**src/rtl/conv_pkg.sv**
```systemverilog
// ---------------------------------------------------------------------------
// conv_pkg
// Shared definitions for the 3x3 convolution datapath (window generator and
// conv unit).
//   CONV_DATA_W        : default pixel / conv data width
//   WIN_DIM, WIN_SIZE  : window is WIN_DIM x WIN_DIM = WIN_SIZE words
//   WIN_TL/WIN_C/WIN_BR: top-left, centre and bottom-right word indices
//   win_t              : nine-word window, row-major
//   win_idx()          : (row, col) inside the window -> word index
// ---------------------------------------------------------------------------
package conv_pkg;

   localparam int CONV_DATA_W = 16;
   localparam int WIN_DIM     = 3;
   localparam int WIN_SIZE    = WIN_DIM * WIN_DIM;

   localparam int WIN_TL = 0;
   localparam int WIN_C  = 4;
   localparam int WIN_BR = 8;

   typedef logic [CONV_DATA_W-1:0] win_t [WIN_SIZE];

   function automatic int win_idx(input int r, input int c);
      return r * WIN_DIM + c;
   endfunction

endpackage

```
**src/rtl/conv_line_buf.sv**
```systemverilog
// ---------------------------------------------------------------------------
// conv_line_buf
// One image line of storage. Read and write share one index: the read
// returns the value stored before this cycle's write (the pixel one row up),
// and the write replaces it with the pixel of the current row.
// Ports:
//   clk   : clock
//   we    : write enable (one pixel accepted)
//   addr  : column index
//   wdata : value written at addr
//   rdata : current contents at addr (combinational read)
// No reset: contents are only ever used after being rewritten in the frame.
// ---------------------------------------------------------------------------
module conv_line_buf #(
   parameter int DATA_W = 16,
   parameter int DEPTH  = 8,
   parameter int ADDR_W = 3
) (
   input  logic              clk,
   input  logic              we,
   input  logic [ADDR_W-1:0] addr,
   input  logic [DATA_W-1:0] wdata,
   output logic [DATA_W-1:0] rdata
);

   logic [DATA_W-1:0] mem [DEPTH];

   always_ff @(posedge clk) begin
      if (we) begin
         mem[addr] <= wdata;
      end
   end

   // Same-index read must see the old value, so the read is not registered.
   assign rdata = mem[addr];

endmodule

```
**src/rtl/conv_window_gen.sv**
```systemverilog
// ---------------------------------------------------------------------------
// conv_window_gen
// Streaming 3x3 window generator. Takes a raster-order pixel stream of a
// fixed IMG_W x IMG_H frame and emits every complete 3x3 neighbourhood
// (no padding) as nine parallel words for the conv unit.
// Ports:
//   clk, rst_n           : clock, asynchronous active-low reset
//   in_valid/in_ready    : pixel handshake, in_data = pixel
//   out_valid/out_ready  : window handshake
//   win0..win8           : window, row-major (win0 top-left, win8 bottom-right)
//   frame_done           : one-cycle pulse after the last pixel is accepted
//   out_last             : (only with CONV_WIN_LAST_EN) marks the final
//                          window of a frame, travels with win*
// Optional feature macro: CONV_WIN_LAST_EN
// ---------------------------------------------------------------------------
module conv_window_gen
   import conv_pkg::*;
#(
   parameter int DATA_W = CONV_DATA_W,
   parameter int IMG_W  = 8,
   parameter int IMG_H  = 8
) (
   input  logic              clk,
   input  logic              rst_n,
   input  logic              in_valid,
   output logic              in_ready,
   input  logic [DATA_W-1:0] in_data,
   output logic              out_valid,
   input  logic              out_ready,
   output logic [DATA_W-1:0] win0,
   output logic [DATA_W-1:0] win1,
   output logic [DATA_W-1:0] win2,
   output logic [DATA_W-1:0] win3,
   output logic [DATA_W-1:0] win4,
   output logic [DATA_W-1:0] win5,
   output logic [DATA_W-1:0] win6,
   output logic [DATA_W-1:0] win7,
   output logic [DATA_W-1:0] win8,
   output logic              frame_done
`ifdef CONV_WIN_LAST_EN
   ,
   output logic              out_last
`endif
);

   localparam int COL_W = (IMG_W > 1) ? $clog2(IMG_W) : 1;
   localparam int ROW_W = (IMG_H > 1) ? $clog2(IMG_H) : 1;
   localparam logic [COL_W-1:0] COL_LAST = COL_W'(IMG_W - 1);
   localparam logic [ROW_W-1:0] ROW_LAST = ROW_W'(IMG_H - 1);

   logic [COL_W-1:0]  col_reg;
   logic [ROW_W-1:0]  row_reg;
   logic              out_valid_reg;
   logic              frame_done_reg;
   logic [DATA_W-1:0] shift_reg  [WIN_SIZE];
   logic [DATA_W-1:0] shift_next [WIN_SIZE];
   logic [DATA_W-1:0] win_reg    [WIN_SIZE];
   logic [DATA_W-1:0] new_col    [WIN_DIM];
   logic [DATA_W-1:0] lb0_rdata;
   logic [DATA_W-1:0] lb1_rdata;
   logic              accept;
   logic              win_hit;
   logic              col_end;
   logic              last_pix;

   // Single output register: a waiting window blocks input unless it is
   // being taken this very cycle.
   assign in_ready = !out_valid_reg || out_ready;
   assign accept   = in_valid && in_ready;
   assign col_end  = (col_reg == COL_LAST);
   assign last_pix = col_end && (row_reg == ROW_LAST);
   // Rows 0/1 of a frame never form a window, which also masks any stale
   // line-buffer contents left over from the previous frame.
   assign win_hit  = accept && (row_reg >= ROW_W'(2)) && (col_reg >= COL_W'(2));

   // lb0 holds row r-1, lb1 holds row r-2; lb1 is fed by lb0's old value.
   conv_line_buf #(
      .DATA_W (DATA_W),
      .DEPTH  (IMG_W),
      .ADDR_W (COL_W)
   ) u_lb0 (
      .clk   (clk),
      .we    (accept),
      .addr  (col_reg),
      .wdata (in_data),
      .rdata (lb0_rdata)
   );

   conv_line_buf #(
      .DATA_W (DATA_W),
      .DEPTH  (IMG_W),
      .ADDR_W (COL_W)
   ) u_lb1 (
      .clk   (clk),
      .we    (accept),
      .addr  (col_reg),
      .wdata (lb0_rdata),
      .rdata (lb1_rdata)
   );

   assign new_col[0] = lb1_rdata;
   assign new_col[1] = lb0_rdata;
   assign new_col[2] = in_data;

   // Shift every window row one column left and append the new column.
   generate
      for (genvar gi = 0; gi < WIN_DIM; gi++) begin : g_row
         assign shift_next[win_idx(gi, 0)] = shift_reg[win_idx(gi, 1)];
         assign shift_next[win_idx(gi, 1)] = shift_reg[win_idx(gi, 2)];
         assign shift_next[win_idx(gi, 2)] = new_col[gi];
      end
   endgenerate

   always_ff @(posedge clk or negedge rst_n) begin
      if (!rst_n) begin
         col_reg        <= '0;
         row_reg        <= '0;
         out_valid_reg  <= 1'b0;
         frame_done_reg <= 1'b0;
         for (int i = 0; i < WIN_SIZE; i++) begin
            shift_reg[i] <= '0;
            win_reg[i]   <= '0;
         end
      end else begin
         frame_done_reg <= accept && last_pix;

         if (accept) begin
            for (int i = 0; i < WIN_SIZE; i++) begin
               shift_reg[i] <= shift_next[i];
            end
            if (col_end) begin
               col_reg <= '0;
               row_reg <= (row_reg == ROW_LAST) ? '0 : row_reg + 1'b1;
            end else begin
               col_reg <= col_reg + 1'b1;
            end
         end

         if (win_hit) begin
            out_valid_reg <= 1'b1;
            for (int i = 0; i < WIN_SIZE; i++) begin
               win_reg[i] <= shift_next[i];
            end
         end else if (out_valid_reg && out_ready) begin
            out_valid_reg <= 1'b0;
         end
      end
   end

`ifdef CONV_WIN_LAST_EN
   logic out_last_reg;

   always_ff @(posedge clk or negedge rst_n) begin
      if (!rst_n) begin
         out_last_reg <= 1'b0;
      end else if (win_hit) begin
         out_last_reg <= last_pix;
      end
   end

   assign out_last = out_last_reg;
`endif

   assign out_valid  = out_valid_reg;
   assign frame_done = frame_done_reg;
   assign win0 = win_reg[WIN_TL];
   assign win1 = win_reg[1];
   assign win2 = win_reg[2];
   assign win3 = win_reg[3];
   assign win4 = win_reg[WIN_C];
   assign win5 = win_reg[5];
   assign win6 = win_reg[6];
   assign win7 = win_reg[7];
   assign win8 = win_reg[WIN_BR];

endmodule
```
**config.mk**
```make
export PLATFORM = asap7
export DESIGN_NAME = conv_window_gen
export DESIGN_NICKNAME = d
export VERILOG_FILES = /design/src/rtl/conv_pkg.sv /design/src/rtl/conv_line_buf.sv /design/src/rtl/conv_window_gen.sv
export SDC_FILE = /design/constraint.sdc
export NUM_CORES = 1
export LEC_CHECK = 0
export BUFFER_PORTS_ARGS = -buffer_cell BUFx2_ASAP7_75t_R
export CELL_PAD_IN_SITES_DETAIL_PLACEMENT = 0
export CELL_PAD_IN_SITES_GLOBAL_PLACEMENT = 1
export CORE_ASPECT_RATIO = 0.8
export CORE_MARGIN = 1.5
export CORE_UTILIZATION = 50
export CORNER = TC
export DETAILED_ROUTE_END_ITERATION = 10
export PLACE_DENSITY_LB_ADDON = 0.1
export SYNTH_ARGS = -nofsm -noshare
export SYNTH_HDL_FRONTEND = slang
export SYNTH_SLANG_ARGS = --single-unit
```
**constraint.sdc**
```tcl
# times in ps, capacitances in fF
create_clock -name clk -period 295 [get_ports clk]
set_input_delay 44.25 -clock clk [delete_from_list [all_inputs] [get_ports clk]]
set_output_delay 44.25 -clock clk [all_outputs]
set_load 2 [all_outputs]
```
==> impl_metrics.py, run 1 <==
metrics = {
    "sta": {
        "hold_viol_final": 0,
        "fin_crit_sh_pct": 122,
        "max_freq_mhz": 2770,
        "setup_viol": 109,
        "slew_headroom_pct": 22.9,
        "fin_skew_ps": 11.3,
        "fin_ws_ps": -66.2,
        "tightestPinTransition_ps": 247,
        "final_max_slew_viol_count": 0,
        "rsz0062_at_grt": "true",
        "fin_crit_ps": 361,
    },
    "detailed_routing": {
        "postRouteAntennaNets": 0,
        "wl_per_cell_um": 2.65,
        "route.vias.total": 22142,
        "drt_iter0_drc": 450,
        "drc": 0,
        "first_pass_iters": 6,
        "wirelength_um": 7910,
        "viasPerCell": 7.42,
    },
    "clock_network": {
        "cts_root_buf": "BUFx8",
        "path_clk_slew_ps": 19,
        "clk_latency_ps": 104,
        "cts_buffers": 27,
        "clk_path_buf_depth": 3,
        "cts.sinks": 504,
        "htreeDepth": 1,
        "tritoncts": "done",
    },
    "place": {
        "finalWeightedCongestion": 0.583,
        "dpl.hpwl_um": 5430,
        "port_buffers": 166,
        "place_ws_ps": 4.86,
    },
    "run_status": {
        "violations": "setup timing",
        "status": "complete, but fails checks",
    },
    "global_route": {
        "grt_pass1_vias": 19052,
        "grt_max_degree": 86,
        "overflow": 0,
        "grt_pass1_wl_um": 11400,
        "grtUsageTotal_pct": 10.7,
    },
    "finish": {
        "antennaDiodeCount": 0,
        "fin_nets": 2768,
        "area_growth_pct": 15.0,
        "drive_above_1_share_pct": 34.8,
        "utilization_pct": 57.9,
    },
    "power": {
        "power_density_mw_per_mm2": 28500,
        "ir_drop_mv": 8.75,
        "power.leakage_uw": 0.301,
    },
    "setup_path": {
        "critPathKind": "register to register",
        "rr_endpoint": "win5[3]",
        "cp-endpoint": "win5[3]",
        "endpoint_kind": "register",
        "setup.worst_path.start_class": "register",
        "cp_top_family": "compound AO/OA/AOI/OAI gates",
        "required_ps": 383,
        "reg2reg_slack_ps": -66,
        "reg2reg_depth": 5,
        "worst-path-buf-inv": 2,
        "crit_fanout": 85,
        "worstSetupStartpoint": "col_reg[1]",
        "worst_path_max_delay_cell": "OA211x2",
        "crit_path_max_incr_delay_ps": 77,
        "worstReg2RegStart": "col_reg[1]",
        "crit_arrival_ps": 449,
        "path_cells": "BUFx16f -> OA211x2 -> AO21x1 -> BUFx6f -> OA31x2",
        "crit_cells": 5,
    },
    "synth": {
        "yosysWarningCount": 1,
        "synthArstFlopShare_pct": 49.2,
        "synth_area_um2": 342,
        "yosys-top-cells-count": "NAND2x1 (416), DFFHQNx1 (256), DFFASRHQNx1 (248), AO21x1 (230), INVx1 (230)",
        "yosys.area.top_type": "DFFASRHQNx1",
        "synth_most_common_cell": "NAND2x1",
        "synth_area_leaders": "DFFASRHQNx1 (28%), DFFHQNx1 (22%), NAND2x1 (11%)",
        "ys.flop_type": "DFFHQNx1",
        "ys_types": 34,
        "netlist_instances": 2288,
        "synth-seq-cells": 504,
        "yosys.area.top_type_share_pct": 27.5,
        "ys_seq_area_share_pct": 49.4,
        "syn_avg_cell_area_um2": 0.149,
    },
    "die": {
        "core_area_um2": 678,
        "fp.dieW_um": 32.2,
        "io_pins": 167,
        "dieArea_um2": 850,
        "die_h_um": 26.4,
        "rows": 86,
        "start_util_pct": 50.4,
    },
    "flow_run": {
        "cap_viol_max_count": 0,
    },
    "hold_path": {
        "hp-class": "input port to register",
        "worstHoldPathCells": 3,
    },
}
## layout by cell type (no fill, tap or decap), drive strengths merged
cell,Yosys,routed
AO31,4,4
XOR2,1,1
OR2,2,2
AOI22,4,4
AOI21,50,50
AO21,230,230
AO33,15,15
OA31,153,153
AND2,147,147
AND3,12,12
AND5,8,8
AOI211,1,1
CKINVDC,0,1
TIEHI,1,248
AO32,8,8
INV,232,240
OR3,1,1
BUF,198,421
DFFASRHQN,248,248
OA211,38,38
OR4,6,6
NOR2,94,94
NAND2,417,417
AO221,1,1
XNOR2,3,3
OAI21,2,2
AND4,2,2
OA21,154,154
DFFHQN,256,256
## area by class of cell
| class | count | area [um2] |
|---|---|---|
| Clock buffer | 39 | 9.75 |
| Clock inverter | 9 | 1.08 |
| Fill cell | 3538 | 285 |
| Inverter | 232 | 10.2 |
| Multi-Input combinational cell | 1353 | 147 |
| Sequential cell | 504 | 169 |
| Tap cell | 216 | 6.30 |
| Tie cell | 248 | 10.8 |
| Timing Repair Buffer | 382 | 39.3 |
## metrics by stage
step	hold WS [ps]	power, uW	std cells	cell area [um2]	setup TNS [ps]
CTS	0.258	11000	2949	387	0
global placement	57.0	9580	2859	373	0
detailed placement	57.4	9620	2859	373	0
floorplan	23.1	8430	2535	353	0
finish	4.64	11200	2983	393	-4167
global route	0.752	11600	2983	393	-3006
## report_power, final
part	switching [uW]	leakage, uW	total, uW	internal (uW)
logic	2700	0.180	5460	2760
registers	670	0.105	4330	3660
clock network	714	0.0161	1420	704
total	4080	0.301	11200	7130
## worst min-delay path: stages
cell and delay [ps]:
BUFx2 15, BUFx2 33, AO21x1 29
## layer usage
layer	vias to the layer above	wire length, um	track usage (%)
M4	165	775	2.36
M5	0	159	1.44
M6	0	0	0
M2	12656	3420	28.6
M3	1223	3560	20.0
M1	8098	-	-
M7	-	0	0
## worst min path at each step
stage                startpoint               end  slack, ps
CTS                  in_data[5]   u_lb0.mem[0][5]        0.3
global route        in_data[13]  u_lb0.mem[1][13]        0.8
global placement          rst_n          win5[14]         57
detailed placement        rst_n          win5[14]         57
finish              in_data[14]  u_lb0.mem[0][14]          5
floorplan                 rst_n        col_reg[0]         23
## timing repair
| action | in CTS | in global routing |
|---|---|---|
| gates resized for setup | 4 | 38 |
| setup buffers | 0 | 24 |
| setup endpoints to repair | 3 | 192 |
| hold buffers | 42 | 0 |
| pin swaps | 0 | 8 |
| cloned | 0 | 10 |
| hold endpoints to repair | 178 | 0 |
## logic make-up after synthesis
family | count (synthesis) | share of synthesized area [%]
buffers and inverters | 430 | 7.86
AO/OA/AOI/OAI | 660 | 24.8
other | 1 | 0.0128
XOR/XNOR | 4 | 0.188
flip-flops | 504 | 49.4
AND/OR/NAND/NOR | 689 | 17.8
No activity file was read; power rests on OpenSTA's default activity.
==> inputs of run 2 (changes only) <==
--- a/config.mk
+++ b/config.mk
@@ -13,7 +13,10 @@
 export CORE_UTILIZATION = 50
 export CORNER = TC
 export DETAILED_ROUTE_END_ITERATION = 10
+export MAX_ROUTING_LAYER = M5
 export PLACE_DENSITY_LB_ADDON = 0.1
+export SKIP_CTS_REPAIR_TIMING = 1
 export SYNTH_ARGS = -nofsm -noshare
 export SYNTH_HDL_FRONTEND = slang
 export SYNTH_SLANG_ARGS = --single-unit
+export TNS_END_PERCENT = 5
==> run 2 against run 1 <==
  * The flow still finishes with violations (setup timing)
  * Hold slack worse by 0.14 ps
  * Highest routed layer unchanged
  * Fmax up 13%
  * Final area down 0.58%
  * Clock power increased by 4%
  * Cell count decreased by 1.0%
  * Flip-flop and latch count did not move
==> impl_metrics.py, run 2 (synthesized netlist as in run 1, its figures left out) <==
metrics = {
    "power": {
        "power.internal_uw": 7110,
        "pwr-share-seq_pct": 38.7,
        "power.leakage_uw": 0.297,
        "totalPowerFinal_uw": 11200,
        "swShare_pct": 36.4,
        "power_density_mw_per_mm2": 28600,
        "ir_drop_mv": 10.3,
        "p_comb_share_pct": 48.2,
        "share_clk_of_total_power_pct": 13.1,
        "p_switching_uw": 4080,
    },
    "global_route": {
        "overflow": 0,
        "grt_pass1_vias": 18913,
        "grt_max_degree": 86,
        "grt_pass1_wl_um": 11300,
        "grtUsageTotal_pct": 13.6,
    },
    "detailed_routing": {
        "wl_m3_um": 3540,
        "wl_m2_um": 3430,
        "first_pass_iters": 4,
        "postRouteAntennaNets": 0,
        "drt_iter0_drc": 495,
        "highest_layer": "M5",
        "wl_per_cell_um": 2.66,
        "route.vias.total": 21915,
        "drc": 0,
        "wl_m4_um": 707,
        "viasPerCell": 7.42,
        "wirelength_um": 7850,
    },
    "place": {
        "finalWeightedCongestion": 0.652,
        "place_ws_ps": 3.82,
        "port_buffers": 166,
        "dpl.hpwl_um": 5450,
        "dp.cells": 2862,
    },
    "finish": {
        "final_common_cell": "NAND2x1",
        "seq_area_um2": 169,
        "fillers": 3551,
        "mostFrequentLayoutCells": "NAND2x1 (404), DFFHQNx1 (256), DFFASRHQNx1 (248), TIEHIx1 (248), INVx1 (230)",
        "drive_above_1_share_pct": 34.3,
        "instances_no_fill": 2953,
        "area_growth_pct": 14.3,
        "utilization_pct": 57.6,
        "fin_nets": 2738,
        "antennaDiodeCount": 0,
        "multiInputGateArea_um2": 147,
    },
    "sta": {
        "tightestPinTransition_ps": 199,
        "rsz0062_at_grt": "true",
        "hold_ws_ps": 4.50,
        "fin_crit_sh_pct": 108,
        "slew_headroom_pct": 37.8,
        "final_max_slew_viol_count": 0,
        "fin_ws_ps": -24.4,
        "max_freq_mhz": 3130,
        "fin_skew_ps": 12.3,
        "fin_crit_ps": 319,
        "setup_viol": 124,
        "hold_viol_final": 0,
    },
    "clock_network": {
        "cts_buffers": 27,
        "cts_root_buf": "BUFx8",
        "htreeDepth": 1,
        "tritoncts": "done",
        "clk_path_buf_depth": 3,
        "clk_latency_ps": 100,
        "cts.sinks": 504,
        "path_clk_slew_ps": 17,
    },
    "setup_path": {
        "cp_top_family": "compound AO/OA/AOI/OAI gates",
        "crit_cells": 6,
        "crit_path_max_incr_delay_ps": 60,
        "crit_arrival_ps": 395,
        "crit_fanout": 63,
        "setup.worst_path.start_class": "register",
        "critPathKind": "register to register",
        "path_cells": "BUFx6f -> BUFx24 -> NAND2x1 -> OA21x2 -> AO21x1 -> OA31x2",
        "required_ps": 371,
        "worst-path-buf-inv": 2,
        "reg2reg_depth": 6,
        "worst_path_max_delay_cell": "DFFASRHQNx1",
        "endpoint_kind": "register",
    },
    "die": {
        "fp.dieW_um": 32.2,
        "start_util_pct": 50.4,
        "io_pins": 167,
        "dieArea_um2": 850,
        "die_h_um": 26.4,
        "rows": 86,
        "core_area_um2": 678,
    },
    "run_status": {
        "status": "complete, but fails checks",
        "violations": "setup timing",
    },
    "flow_run": {
        "cap_viol_max_count": 0,
    },
    "hold_path": {
        "hp-class": "input port to async pin",
    },
}
[run 2: cell types whose count changed in the layout (fill, tap and decap cells not counted), sizes merged]
cell / delta
INV: +1
BUF: -31
[run 2: tightest hold or removal path, stage by stage]
cell,delay [ps]
BUFx2,13
BUFx2,16
BUFx8,25
BUFx3,31
[run 2: path summary, 6_finish.rpt]
kind | start | to | slack (ps)
max | col_reg[0] | win2[11] | -24
min | rst_n | shift_next[74] | 4
max reg2reg | col_reg[0] | win2[11] | -24
min reg2reg | shift_next[131] | shift_next[131] | 59
max in group asynchronous | rst_n | win5[3] | 234
min in group clk | in_data[10] | shift_next[26] | 5
[run 2: power groups by stage]
stage	Combinational (uW)	Clock (uW)	Sequential, uW
after floorplan	4150	0	4280
after global placement	5190	0	4390
after detailed placement	5230	0	4390
after CTS	5250	1480	4330
after global routing	5630	1530	4380
final	5390	1470	4330
[run 2: layer usage]
| metal | track usage (%) | up-vias |
|---|---|---|
| M7 | - | - |
| M6 | - | 0 |
| M5 | 1.56 | 0 |
| M4 | 1.80 | 144 |
| M3 | 19.8 | 1162 |
| M2 | 28.2 | 12571 |
| M1 | - | 8038 |
[run 2: layout make-up]
class,count,area share [%]
clock inverter,10,0.295
tie,248,2.78
sequential,504,43.2
inverter,232,2.60
timing repair buffer,352,9.21
multi-input combinational,1353,37.7
clock buffer,38,2.63
tap,216,1.61
[run 2: through the flow]
step / TNS (ps) / instance area, um2
after floorplan: 0 / 353
after CTS: -35.3 / 384
after global routing: -1148 / 391
final: -689 / 391
after detailed placement: 0 / 373
after global placement: 0 / 373
